**src/rtl/fifo_wr_if.sv**
```systemverilog
// Write-side FIFO bus: FIFO status flags in, write strobe/data and burst status out.
interface fifo_wr_if #(
  parameter int unsigned DATA_W = 8,
  parameter int unsigned CNT_W  = 9
);
  logic              almost_empty;
  logic              almost_full;
  logic              fifo_wr_en;
  logic [DATA_W-1:0] fifo_wr_data;
  logic              wr_busy;
  logic              burst_done;
  logic [CNT_W-1:0]  burst_len;

  // Controller side
  modport master (
    input  almost_empty,
    input  almost_full,
    output fifo_wr_en,
    output fifo_wr_data,
    output wr_busy,
    output burst_done,
    output burst_len
  );

  // FIFO / observer side
  modport slave (
    output almost_empty,
    output almost_full,
    input  fifo_wr_en,
    input  fifo_wr_data,
    input  wr_busy,
    input  burst_done,
    input  burst_len
  );
endinterface

```
**src/rtl/fifo_wr.sv**
```systemverilog
// FIFO write controller: on almost-empty, settles for DLY_MAX+1 cycles, then
// writes an incrementing burst until almost-full and reports its length.
module fifo_wr #(
  parameter int unsigned DATA_W    = 8,
  parameter int unsigned CNT_W     = 9,
  parameter int unsigned DLY_MAX   = 10,
  parameter int unsigned START_VAL = 0
) (
  input  logic      sys_clk,
  input  logic      sys_rst_n,
  fifo_wr_if.master bus
);

  localparam int unsigned DLY_W = (DLY_MAX < 1) ? 1 : $clog2(DLY_MAX + 1);
  localparam logic [DLY_W-1:0]  DLY_TC  = DLY_W'(DLY_MAX);
  localparam logic [DATA_W-1:0] START_D = DATA_W'(START_VAL);
  localparam logic [CNT_W-1:0]  CNT_SAT = '1;

  typedef enum logic [3:0] {
    IDLE     = 4'b0001,
    WAIT_DLY = 4'b0010,
    WR_FIFO  = 4'b0100,
    WR_DONE  = 4'b1000
  } state_t;

  state_t            state_q;
  logic              ae_d0_q;
  logic              ae_d1_q;
  logic [DLY_W-1:0]  dly_cnt_q;
  logic [CNT_W-1:0]  wcnt_q;
  logic              wr_en_q;
  logic [DATA_W-1:0] wr_data_q;
  logic              busy_q;
  logic              done_q;
  logic [CNT_W-1:0]  len_q;

  // Two-flop synchroniser for the read-domain almost-empty flag
  always_ff @(posedge sys_clk or negedge sys_rst_n) begin
    if (!sys_rst_n) begin
      ae_d0_q <= 1'b0;
      ae_d1_q <= 1'b0;
    end else begin
      ae_d0_q <= bus.almost_empty;
      ae_d1_q <= ae_d0_q;
    end
  end

  // Burst state machine with registered outputs
  always_ff @(posedge sys_clk or negedge sys_rst_n) begin
    if (!sys_rst_n) begin
      state_q   <= IDLE;
      dly_cnt_q <= '0;
      wcnt_q    <= '0;
      wr_en_q   <= 1'b0;
      wr_data_q <= START_D;
      busy_q    <= 1'b0;
      done_q    <= 1'b0;
      len_q     <= '0;
    end else begin
      done_q <= 1'b0;
      case (state_q)
        IDLE: begin
          if (ae_d1_q) begin
            state_q   <= WAIT_DLY;
            busy_q    <= 1'b1;
            dly_cnt_q <= '0;
            wcnt_q    <= '0;
            wr_data_q <= START_D;
          end
        end
        WAIT_DLY: begin
          if (dly_cnt_q == DLY_TC) begin
            state_q   <= WR_FIFO;
            wr_en_q   <= 1'b1;
            dly_cnt_q <= '0;
          end else begin
            dly_cnt_q <= dly_cnt_q + 1'b1;
          end
        end
        WR_FIFO: begin
          // The write presented this cycle is accepted even when almost_full is seen
          if (wr_en_q && (wcnt_q != CNT_SAT)) begin
            wcnt_q <= wcnt_q + 1'b1;
          end
          if (bus.almost_full) begin
            state_q <= WR_DONE;
            wr_en_q <= 1'b0;
          end else begin
            wr_en_q   <= 1'b1;
            wr_data_q <= wr_data_q + 1'b1;
          end
        end
        WR_DONE: begin
          state_q <= IDLE;
          busy_q  <= 1'b0;
          done_q  <= 1'b1;
          len_q   <= wcnt_q;
        end
        default: begin
          state_q <= IDLE;
          busy_q  <= 1'b0;
          wr_en_q <= 1'b0;
        end
      endcase
    end
  end

  assign bus.fifo_wr_en   = wr_en_q;
  assign bus.fifo_wr_data = wr_data_q;
  assign bus.wr_busy      = busy_q;
  assign bus.burst_done   = done_q;
  assign bus.burst_len    = len_q;

endmodule

```
**src/flat_wrapper.sv**
```systemverilog
// flat-port wrapper written by rule: the top's interface ports become plain ports
module fifo_wr_flat 
#(
  parameter int unsigned DATA_W    = 8,
  parameter int unsigned CNT_W     = 9,
  parameter int unsigned DLY_MAX   = 10,
  parameter int unsigned START_VAL = 0
)
  (sys_clk, sys_rst_n, bus_almost_empty, bus_almost_full, bus_fifo_wr_en, bus_fifo_wr_data, bus_wr_busy, bus_burst_done, bus_burst_len);
  fifo_wr_if #(.DATA_W(DATA_W), .CNT_W(CNT_W)) bus_i ();
  input  logic sys_clk;
  input  logic sys_rst_n;
  input wire logic [$bits(bus_i.almost_empty)-1:0] bus_almost_empty;
  input wire logic [$bits(bus_i.almost_full)-1:0] bus_almost_full;
  output wire logic [$bits(bus_i.fifo_wr_en)-1:0] bus_fifo_wr_en;
  output wire logic [$bits(bus_i.fifo_wr_data)-1:0] bus_fifo_wr_data;
  output wire logic [$bits(bus_i.wr_busy)-1:0] bus_wr_busy;
  output wire logic [$bits(bus_i.burst_done)-1:0] bus_burst_done;
  output wire logic [$bits(bus_i.burst_len)-1:0] bus_burst_len;
  assign bus_i.almost_empty = bus_almost_empty;
  assign bus_i.almost_full = bus_almost_full;
  assign bus_fifo_wr_en = bus_i.fifo_wr_en;
  assign bus_fifo_wr_data = bus_i.fifo_wr_data;
  assign bus_wr_busy = bus_i.wr_busy;
  assign bus_burst_done = bus_i.burst_done;
  assign bus_burst_len = bus_i.burst_len;
  fifo_wr #(.DATA_W(DATA_W), .CNT_W(CNT_W), .DLY_MAX(DLY_MAX), .START_VAL(START_VAL)) u_core (.sys_clk(sys_clk), .sys_rst_n(sys_rst_n), .bus(bus_i));
endmodule
```
**config.mk**
```make
export PLATFORM = ihp-sg13g2
export DESIGN_NAME = fifo_wr_flat
export DESIGN_NICKNAME = d
export VERILOG_FILES = /design/src/rtl/fifo_wr_if.sv /design/src/rtl/fifo_wr.sv /design/src/flat_wrapper.sv
export SDC_FILE = /design/constraint.sdc
export NUM_CORES = 1
export LEC_CHECK = 0
export BUFFER_PORTS_ARGS = -buffer_cell sg13g2_buf_2
export CAP_MARGIN = 25
export CORE_MARGIN = 20
export CORE_UTILIZATION = 60
export DETAILED_ROUTE_END_ITERATION = 8
export PLACE_DENSITY = 0.85
export SYNTH_ARGS = -nofsm -noshare
export SYNTH_HDL_FRONTEND = slang
export SYNTH_SLANG_ARGS = --single-unit
export TNS_END_PERCENT = 20
```
**constraint.sdc**
```tcl
create_clock -name sys_clk -period 1.77 [get_ports sys_clk]
set_input_delay 0.0885 -clock sys_clk [delete_from_list [all_inputs] [get_ports sys_clk]]
set_output_delay 0.0885 -clock sys_clk [all_outputs]
set_load 0.02 [all_outputs]
```
==> results of run 1 <==
[per-stage QoR]
stage                     area, um^2  cells  util [%]
after floorplan                 3339    184         -
after global placement          3583    212     67.06
after detailed placement        3583    212     67.06
after CTS                       3736    223     69.92
after global routing            3736    223     69.92
final                           3736    223     69.92
[placed cells by master (no fill, tap or decap)]
cell / count
nand3b_1: 2
a22oi_1: 6
nor3_2: 2
mux2_2: 1
inv_1: 15
nor2_2: 1
or3_1: 2
nand2_1: 19
a21o_1: 5
nand4_1: 2
dfrbpq_1: 39
a21oi_1: 9
or2_1: 1
xor2_1: 1
o21ai_1: 19
nor2b_1: 4
mux2_1: 13
nor3_1: 6
nand3_1: 8
nand2b_1: 7
dlygate4sd3_1: 1
nor2_1: 13
and2_1: 2
nor4_1: 1
and4_1: 2
buf_4: 9
and3_1: 1
buf_1: 7
or4_1: 1
buf_2: 23
a21oi_2: 1
[cell usage after synthesis, types with 4 or more instances]
cell      number
a21o_1         5
a21oi_1        9
a22oi_1        6
dfrbpq_1      39
inv_1         14
mux2_1        13
nand2_1       19
nand2b_1       7
nand3_1        8
nor2_1        13
nor2b_1        4
nor3_1         6
o21ai_1       19
[what timing repair did]
action | CTS | global route
endpoints found under the hold margin | 1 | 0
hold buffers | 1 | 0
setup buffers | 0 | 0
gates resized for setup | 0 | 0
[critical path: cells and delay by family, from the launching register on]
kind / cells / cell delay, ps
AOI/OAI and AO/OA: 1 / 170
DFF: 1 / 230
and+or+nand+nor: 4 / 720
[power groups by stage]
| stage | registers [mW] | clock network [mW] | logic [mW] |
|---|---|---|---|
| final | 1.36 | 0.370 | 0.299 |
| after global routing | 1.36 | 0.412 | 0.327 |
| after CTS | 1.35 | 0.382 | 0.297 |
| after detailed placement | 1.37 | 0 | 0.293 |
| after global placement | 1.37 | 0 | 0.279 |
| after floorplan | 1.37 | 0 | 0.193 |
[final timing paths]
| kind | startpoint | endpoint | slack (ps) |
|---|---|---|---|
| max in group asynchronous | sys_rst_n | u_core.state_q[2]$_DFFE_PN0P_ | 1240 |
| min in group sys_clk | bus_almost_full | u_core.state_q[3]$_DFFE_PN0P_ | 120 |
| max | u_core.wcnt_q[1]$_DFFE_PN0P_ | u_core.wcnt_q[4]$_DFFE_PN0P_ | 520 |
| min | sys_rst_n | u_core.bus.burst_len[5]$_DFFE_PN0P_ | 90 |
| min reg2reg | u_core.ae_d0_q$_DFF_PN0_ | u_core.ae_d1_q$_DFF_PN0_ | 200 |
| max reg2reg | u_core.wcnt_q[1]$_DFFE_PN0P_ | u_core.wcnt_q[4]$_DFFE_PN0P_ | 520 |
[flip-flops by register name, summed over array words and instances, names as in the netlist]
signal / cells
u_core.ae_d0_q: 1
u_core.bus.wr_busy: 1
u_core.bus.burst_len: 9
u_core.ae_d1_q: 1
u_core.state_q: 4
u_core.wcnt_q: 9
u_core.bus.fifo_wr_en: 1
u_core.bus.fifo_wr_data: 8
u_core.bus.burst_done: 1
u_core.dly_cnt_q: 4
[cell families (layout without fill, tap and decap cells)]
kind of cell	after synthesis	count (layout)	share of synthesized area, %
simple gates	74	74	20.06
compound gates	40	40	11.90
flops	39	39	57.23
mux	14	14	7.664
buf+inv	16	55	2.718
xor+xnor	1	1	0.4348
[final cells by class]
class / instances / area, um^2
multi-input cells: 129 / 1337
clock buffers: 9 / 130.6
inverters: 14 / 76.20
repair buffers: 31 / 275.8
fillers: 234 / 1608
flip-flops and latches: 39 / 1911
clock inverters: 1 / 5.443
[layer usage]
metal   global-route usage [%]  wire length [um]  up-vias  share of wire [%]
Metal5                       0                 0        -                  0
Metal4                  0.7499               438        0                7.6
Metal3                   8.829              2208       83                 39
Metal2                   17.47              3085      648                 54
Metal1                       -                 -      754                  -
==> impl_metrics.yaml, run 1 <==
run_status:
  status: "complete, no violations"
routing:
  first_pass_iters: 4
  route.vias.total: 1485
  routed_wl_mm: 5.731
  viasPerCell: 6.659
  drt-initial-drc-count: 147
  ant_nets: 0
  drc: 0
  post_drt_wl_per_cell_um: 25.70
global_route:
  overflow: 0
  grt_pass1_vias: 1440
  grt_antenna_before_repair: 0
  track_usage_pct: 6.462
  grt_pass1_wl_mm: 9.079
  grt_max_degree: 9
sta:
  period_share_pct: 70.75
  slew_headroom_pct: 85.53
  tightest_slew_ps: 362.7
  setup_violations: 0
  timing.final.ws_setup_ps: 517.7
  fin_crit_ps: 1252
  finClkSkew_ps: 5.357
  rsz0062_at_grt: "no"
  fmax_ghz: 0.7985
  drv_fanout: 0
  hold_viol_final: 0
  tns_ps: 0
  drv_slew: 0
  hold_slack_ps: 90.98
critical_path:
  cp_max_fo: 7
  cp_data_arrival_time_ps: 1350
  worstSetupPathType: "flip-flop to flip-flop"
  endpoint_kind: "flip-flop"
  critical_path.startpoint_type: "flip-flop"
  cpPeakStageDelay_ps: 300
  reg2reg_depth: 5
  critPathSlowestCell: "or4_1"
  critPathRequiredTime_ps: 1870
  crit_chain: "nand3_1, or4_1, a21oi_2, nand3b_1, nor2b_1"
logic_synthesis:
  syn-cell-area_um2: 3338
  synth_area_leader_cell: "dfrbpq_1"
  avgSynthCellArea_um2: 18.14
  synth_ff_type: "dfrbpq_1"
  synth_seq_cells: 39
  yosysUniqueCellTypes: 28
  ys_seq_area_share_pct: 57.23
  syn_nets: 188
  synth_area_leaders: "dfrbpq_1, mux2_1, o21ai_1, nand2_1, nor2_1"
  syn-instance-count: 184
  yosys_warnings: 1
  yosys.area.top_type_share_pct: 57.23
floorplan:
  num_rows: 19
  dieWidth_um: 114.6
  pin_count: 24
  taps: 0
  core_area_um2: 5343
  dieArea_um2: 13130
  initial_utilization_pct: 62.48
  die_h_um: 114.6
pwr:
  p_clk_share_pct: 18.3
  combPwrFrac_pct: 14.8
  p_sw_share_pct: 21.14
  p_leak_nw: 124.2
  vdd_drop_max_mv: 4.571
  power.total_mw: 2.025
  power_density_nw_per_um2: 541.9
  intPower_mw: 1.597
  seqPwrFrac_pct: 66.9
  p_sw_mw: 0.4279
clocking:
  cts_max_path_buffers: 2
  cts_inserted_buffers: 9
  cts_htree_levels: 3
  clock-sinks: 39
  cts_tree: "built"
  clk_latency_ps: 220
  cts.clk_slew.worst_paths_ps: 40
  cts_root_buf: "buf_4"
flow_run:
  cap_viol_max_count: 0
min_path:
  hold_path_class: "primary input to async pin"
final_layout:
  fin_nets: 228
  syn2layout_area_growth_pct: 11.90
  antenna_cells: 0
  final_layout_size_suffix_gt1_share_pct: 16.59
place:
  gp_congestion: 0.4989
  port_buffers: 23
  dp_hpwl_mm: 4.480
  pre_cts_ws_ps: 534.7
Note: power is estimated with default switching activity, not from simulation.
==> run 2, diff against run 1 <==
--- a/config.mk
+++ b/config.mk
@@ -5,12 +5,13 @@
 export SDC_FILE = /design/constraint.sdc
 export NUM_CORES = 1
 export LEC_CHECK = 0
+export ABC_AREA = 1
 export BUFFER_PORTS_ARGS = -buffer_cell sg13g2_buf_2
 export CAP_MARGIN = 25
 export CORE_MARGIN = 20
-export CORE_UTILIZATION = 60
+export CORE_UTILIZATION = 56
 export DETAILED_ROUTE_END_ITERATION = 8
-export PLACE_DENSITY = 0.85
+export PLACE_DENSITY = 0.8
 export SYNTH_ARGS = -nofsm -noshare
 export SYNTH_HDL_FRONTEND = slang
 export SYNTH_SLANG_ARGS = --single-unit
==> constraint.sdc (replaced) <==
create_clock -name sys_clk -period 1.2 [get_ports sys_clk]
set_input_delay 0.06 -clock sys_clk [delete_from_list [all_inputs] [get_ports sys_clk]]
set_output_delay 0.06 -clock sys_clk [all_outputs]
set_load 0.02 [all_outputs]
==> run 2 against run 1 <==
Compared with the run above: the run now ends with negative setup slack unresolved; hold slack improved by 49 ps; total power rose by 59%; largest cell class unchanged; via count rose by 4.3%; cell count rose by 17%; synthesized cell count rose by 5.4%; register-to-register slack got worse by 540 ps.
==> impl_metrics.yaml, run 2 <==
global_route:
  overflow: 0
  grt_max_degree: 9
  grt_pass1_wl_mm: 8.906
  grt_pass1_vias: 1482
  grt_antenna_before_repair: 0
  track_usage_pct: 5.837
final_layout:
  syn2layout_area_growth_pct: 20.47
  final_cell_mix: "dfrbpq_1, buf_1, buf_2, inv_1, nand2_1"
  fin_nets: 265
  antenna_cells: 0
  final_layout_size_suffix_gt1_share_pct: 23.85
  fin_util_pct: 72.15
  n_fill_cell: 260
  final_common_cell: "dfrbpq_1"
sta:
  hold_slack_ps: 140.4
  finClkSkew_ps: 4.224
  hold_viol_final: 0
  drv_slew: 0
  fmax_ghz: 0.8198
  drv_fanout: 0
  tns_ps: -19.81
  timing.final.ws_setup_ps: -19.81
  slew_headroom_pct: 88.31
  tightest_slew_ps: 293.0
  fin_crit_ps: 1220
  setup_violations: 1
  rsz0062_at_grt: "yes"
  period_share_pct: 101.7
routing:
  first_pass_iters: 4
  drt-initial-drc-count: 75
  route.vias.total: 1549
  post_drt_wl_per_cell_um: 22.05
  routed_wl_mm: 5.732
  ant_nets: 0
  drc: 0
  viasPerCell: 5.958
floorplan:
  die_h_um: 116.3
  initial_utilization_pct: 59.89
  dieArea_um2: 13530
  num_rows: 19
  taps: 0
  core_area_um2: 5447
  dieWidth_um: 116.3
  pin_count: 24
logic_synthesis:
  avgSynthCellArea_um2: 16.82
  synth_compound_area_share_pct: 6.507
  synth_ff_type: "dfrbpq_1"
  syn-instance-count: 194
  yosys.area_share.simple_pct: 24.81
  synthMuxAreaShare_pct: 3.393
  yosysUniqueCellTypes: 25
  syn-cell-area_um2: 3262
  synth_area_leaders: "dfrbpq_1, nand2_1, nand3_1, nor2_1, inv_1"
  yosysMostFrequentCell: "dfrbpq_1"
  yosys_warnings: 1
  synth_common_cells: "dfrbpq_1, nand2_1, inv_1"
  synth_comb_area_leader: "simple AND/OR/NAND/NOR gates"
  synth_area_leader_cell: "dfrbpq_1"
  synth-xor-area-share_pct: 0.8899
  synth_seq_cells: 39
  syn_nets: 198
  yosys.area.top_type_share_pct: 58.57
  ys_seq_area_share_pct: 58.57
clocking:
  clk_latency_ps: 220
  cts_htree_levels: 3
  cts_max_path_buffers: 2
  cts_root_buf: "buf_4"
  cts_inserted_buffers: 9
  cts.clk_slew.worst_paths_ps: 40
  clock-sinks: 39
  cts_tree: "built"
critical_path:
  cp_max_fo: 5
  endpoint_kind: "flip-flop"
  critPathRequiredTime_ps: 1300
  worstSetupPathType: "flip-flop to flip-flop"
  cp_data_arrival_time_ps: 1320
  critical_path.startpoint_type: "flip-flop"
flow_run:
  cap_viol_max_count: 0
pwr:
  power.total_mw: 3.229
  power_density_nw_per_um2: 821.6
  vdd_drop_max_mv: 6.754
  p_leak_nw: 116.1
min_path:
  hold_path_class: "primary input to async pin"
run_status:
  violations: "negative setup slack"
  status: "finished with violations"
place:
  gp_congestion: 0.5084
  dp_hpwl_mm: 4.245
  pre_cts_ws_ps: -11.10
  port_buffers: 23
-- run 2: changes by cell type in the layout (fill, tap and decap cells not counted), sizes merged, moves of 3 or more --
cell	change
buf	+28
nor2	+8
nor2b	+3
inv	+11
mux2	-8
o21ai	-8
nand3	+10
a21o	-4
a22oi	-6
nand2	+12
nand2b	-4
-- run 2: per-stage QoR --
step,cells,area (um^2)
2_1_floorplan,194,3262
3_3_place_gp,235,3591
3_5_place_dp,235,3591
4_1_cts,249,3776
5_1_grt,260,3930
6_report,260,3930
-- run 2: critical path, cell delays in order, from the launching register on --
cell and delay (ps):
dfrbpq_2 190, nand2_2 70, nor3_2 110, nand3_1 120, nor2b_2 70, nand3_1 100, nand3_1 110, buf_1 140
nand3_1 120, nand2_1 60
-- run 2: worst paths after layout --
| check | from | endpoint | slack [ps] | cells after the start |
|---|---|---|---|---|
| max reg2reg | u_core.wcnt_q[0]$_DFFE_PN0P_ | u_core.wcnt_q[2]$_DFFE_PN0P_ | -20 | 9 |
| min in group sys_clk | u_core.ae_d0_q$_DFF_PN0_ | u_core.ae_d1_q$_DFF_PN0_ | 200 | 0 |
| max in group asynchronous | sys_rst_n | u_core.state_q[2]$_DFFE_PN0P_ | 830 | 2 |
| min reg2reg | u_core.ae_d0_q$_DFF_PN0_ | u_core.ae_d1_q$_DFF_PN0_ | 200 | 0 |
| max | u_core.wcnt_q[0]$_DFFE_PN0P_ | u_core.wcnt_q[2]$_DFFE_PN0P_ | -20 | 9 |
| min | sys_rst_n | u_core.bus.fifo_wr_data[0]$_DFFE_PN0P_ | 140 | 2 |
-- run 2: cells by family (layout without fill, tap and decap cells) --
| family | count (synthesis) | after routing |
|---|---|---|
| compound gates | 23 | 23 |
| xor+xnor | 2 | 2 |
| buf+inv | 29 | 95 |
| flops | 39 | 39 |
| mux | 6 | 6 |
| simple gates | 95 | 95 |
-- run 2: final cells by class --
class,instances,area (um^2),share of cell area [%]
inverter,25,141.5,3.601
clock buffer,9,130.6,3.324
timing repair buffer,60,538.9,13.71
clock inverter,1,5.443,0.1385
sequential,39,1916,48.75
multi-input combinational,126,1198,30.47
-- run 2: where the power goes --
| part | internal, mW | switching [mW] |
|---|---|---|
| logic | 0.244 | 0.364 |
| clock network | 0.277 | 0.271 |
| registers | 2.00 | 0.0759 |
| total | 2.52 | 0.712 |
-- run 2: what timing repair did --
| action | 4_1_cts | 5_1_grt |
|---|---|---|
| resized for setup | 1 | 15 |
| pin swaps | 0 | 5 |
| setup buffers | 2 | 12 |
| endpoints found under the hold margin | 2 | 0 |
| gates cloned | 0 | 0 |
| setup endpoints to repair | 1 | 16 |
| hold buffers | 2 | 0 |
-- run 2: routing by layer --
metal	global-route usage [%]	wire length, um	vias to the layer above
Metal1	-	-	792
Metal2	15.75	3200	700
Metal3	8.516	2251	57
Metal4	0	280	0
Metal5	0	0	-
==> run 3, diff against run 2 <==
--- a/config.mk
+++ b/config.mk
@@ -5,13 +5,12 @@
 export SDC_FILE = /design/constraint.sdc
 export NUM_CORES = 1
 export LEC_CHECK = 0
-export ABC_AREA = 1
 export BUFFER_PORTS_ARGS = -buffer_cell sg13g2_buf_2
 export CAP_MARGIN = 25
 export CORE_MARGIN = 20
-export CORE_UTILIZATION = 56
+export CORE_UTILIZATION = 57
 export DETAILED_ROUTE_END_ITERATION = 8
-export PLACE_DENSITY = 0.8
+export PLACE_DENSITY = 0.81
 export SYNTH_ARGS = -nofsm -noshare
 export SYNTH_HDL_FRONTEND = slang
 export SYNTH_SLANG_ARGS = --single-unit
==> run 3 against run 2 <==
Compared with the run above: the flow now finishes without violations; count of clock-buffer cells in the layout unchanged; total power down 6.5%; first-iteration DRC count down 20%; maximum frequency up 10%; sequential power down 4%; critical endpoint is now u_core.bus.fifo_wr_data[7]$_DFFE_PN0P_; largest cell class unchanged.
==> impl_metrics.yaml, run 3 (synthesized netlist as in run 1, its figures left out) <==
clocking:
  cts.clk_slew.worst_paths_ps: 40
  cts_tree: "built"
  clock-sinks: 39
  clk_latency_ps: 220
  cts_inserted_buffers: 9
  cts_htree_levels: 3
  cts_root_buf: "buf_4"
  cts_max_path_buffers: 2
final_layout:
  n_fill_cell: 261
  fin_nets: 242
  final_layout_size_suffix_gt1_share_pct: 16.46
  antenna_cells: 0
  final_common_cell: "dfrbpq_1"
  final_cell_mix: "dfrbpq_1, buf_2, buf_1, nand2_1, o21ai_1"
  syn2layout_area_growth_pct: 15.27
  final_area_um2: 3848
floorplan:
  num_rows: 19
  core_area_um2: 5481
  dieWidth_um: 116.5
  initial_utilization_pct: 60.91
  taps: 0
  dieArea_um2: 13580
  die_h_um: 116.5
  pin_count: 24
critical_path:
  cpPeakStageDelay_ps: 250
  endpoint_kind: "flip-flop"
  crit_chain: "and3_1, and4_1, nand2_1, nor4_1, nand3b_1"
  critPathSlowestCell: "dfrbpq_1"
  worstSetupPathType: "flip-flop to flip-flop"
  crit_buf_inv: 0
  critical_path.startpoint_type: "flip-flop"
  cp_max_fo: 7
  cp_data_arrival_time_ps: 1210
  critPathRequiredTime_ps: 1300
  critPathTopFamily: "simple AND/OR/NAND/NOR gates"
sta:
  hold_slack_ps: 74.67
  drv_slew: 0
  period_share_pct: 92.17
  slew_headroom_pct: 88.65
  drv_fanout: 0
  tightest_slew_ps: 284.6
  fmax_ghz: 0.9041
  hold_viol_final: 0
  rsz0062_at_grt: "yes"
  setup_violations: 0
  finClkSkew_ps: 2.468
  fin_crit_ps: 1106
routing:
  routed_wl_mm: 5.707
  drt-initial-drc-count: 60
  ant_nets: 0
  drc: 0
  first_pass_iters: 4
  viasPerCell: 6.380
  post_drt_wl_per_cell_um: 24.08
  route.vias.total: 1512
pwr:
  vdd_drop_max_mv: 7.017
  combPwrFrac_pct: 15.9
  power_density_nw_per_um2: 784.8
  p_sw_share_pct: 21.51
  p_sw_mw: 0.6498
  p_clk_share_pct: 18.3
  seqPwrFrac_pct: 65.8
  p_leak_nw: 121.5
  intPower_mw: 2.370
  power.total_mw: 3.020
run_status:
  status: "complete, no violations"
place:
  port_buffers: 23
  dp_hpwl_mm: 4.357
  placed_area_um2: 3663
  gp_congestion: 0.4946
global_route:
  track_usage_pct: 6.011
  grt_pass1_vias: 1458
  grt_max_degree: 9
  grt_pass1_wl_mm: 9.079
  grt_antenna_before_repair: 0
  overflow: 0
flow_run:
  cap_viol_max_count: 0
min_path:
  hold_path_class: "primary input to flip-flop"
==> run 3: changes by cell type in the layout (fill, tap and decap cells not counted), moves of 7 or more <==
cell / before / now
nand3_1: 18 / 8
inv_1: 23 / 15
mux2_1: 5 / 13
buf_1: 28 / 21
nand2_2: 9 / 0
nor2_1: 20 / 12
o21ai_1: 11 / 19
==> run 3: area by class of cell <==
type	count	area [um^2]	area share, %
Inverter	14	76.20	1.980
Multi-Input combinational cell	129	1348	35.03
Sequential cell	39	1911	49.65
Clock buffer	9	130.6	3.395
Timing Repair Buffer	45	377.4	9.807
Clock inverter	1	5.443	0.1414
==> run 3: what timing repair did <==
| action | CTS | global route |
|---|---|---|
| resized for setup | 0 | 2 |
| hold buffers | 1 | 0 |
| endpoints found under the setup margin | 0 | 11 |
| setup buffers | 0 | 3 |
| hold endpoints to repair | 1 | 0 |
==> run 3: routing by layer <==
layer	wire [um]	track usage, %
Metal3	2345	8.668
Metal2	3201	16.40
Metal4	160	0
Metal5	0	0
==> run 3: tightest hold or removal path, stage by stage <==
cell    delay, ps
buf_2          90
inv_1          70
nor2_1         40
==> run 3: power by group through the flow <==
stage	registers (mW)	logic, mW	clock network (mW)
3_3_place_gp	2.00	0.440	0
2_1_floorplan	2.02	0.285	0
3_5_place_dp	2.00	0.466	0
6_report	1.99	0.481	0.553
5_1_grt	1.99	0.531	0.617
4_1_cts	1.98	0.474	0.568
==> run 3: worst paths after layout <==
kind                                                         from                                endpoint  slack (ps)  cells after the start
max                        u_core.bus.fifo_wr_data[1]$_DFFE_PN0P_  u_core.bus.fifo_wr_data[7]$_DFFE_PN0P_          90                      5
min                                               bus_almost_full           u_core.state_q[3]$_DFFE_PN0P_          70                      3
max reg2reg                u_core.bus.fifo_wr_data[1]$_DFFE_PN0P_  u_core.bus.fifo_wr_data[7]$_DFFE_PN0P_          90                      5
min reg2reg                              u_core.ae_d0_q$_DFF_PN0_                u_core.ae_d1_q$_DFF_PN0_         200                      0
max in group asynchronous                               sys_rst_n            u_core.wcnt_q[1]$_DFFE_PN0P_         840                      2
min in group asynchronous                               sys_rst_n            u_core.wcnt_q[6]$_DFFE_PN0P_          80                      1
==> run 3: stage by stage <==
step / setup slack [ps] / setup TNS (ps) / util (%) / cells
2_1_floorplan: 156.5 / 0 / - / 184
3_3_place_gp: 124.9 / 0 / 66.83 / 223
3_5_place_dp: 28.42 / 0 / 66.83 / 223
5_1_grt: -3.444 / -3.444 / 70.21 / 237
6_report: 93.92 / 0 / 70.21 / 237
4_1_cts: 21.28 / 0 / 69.61 / 234
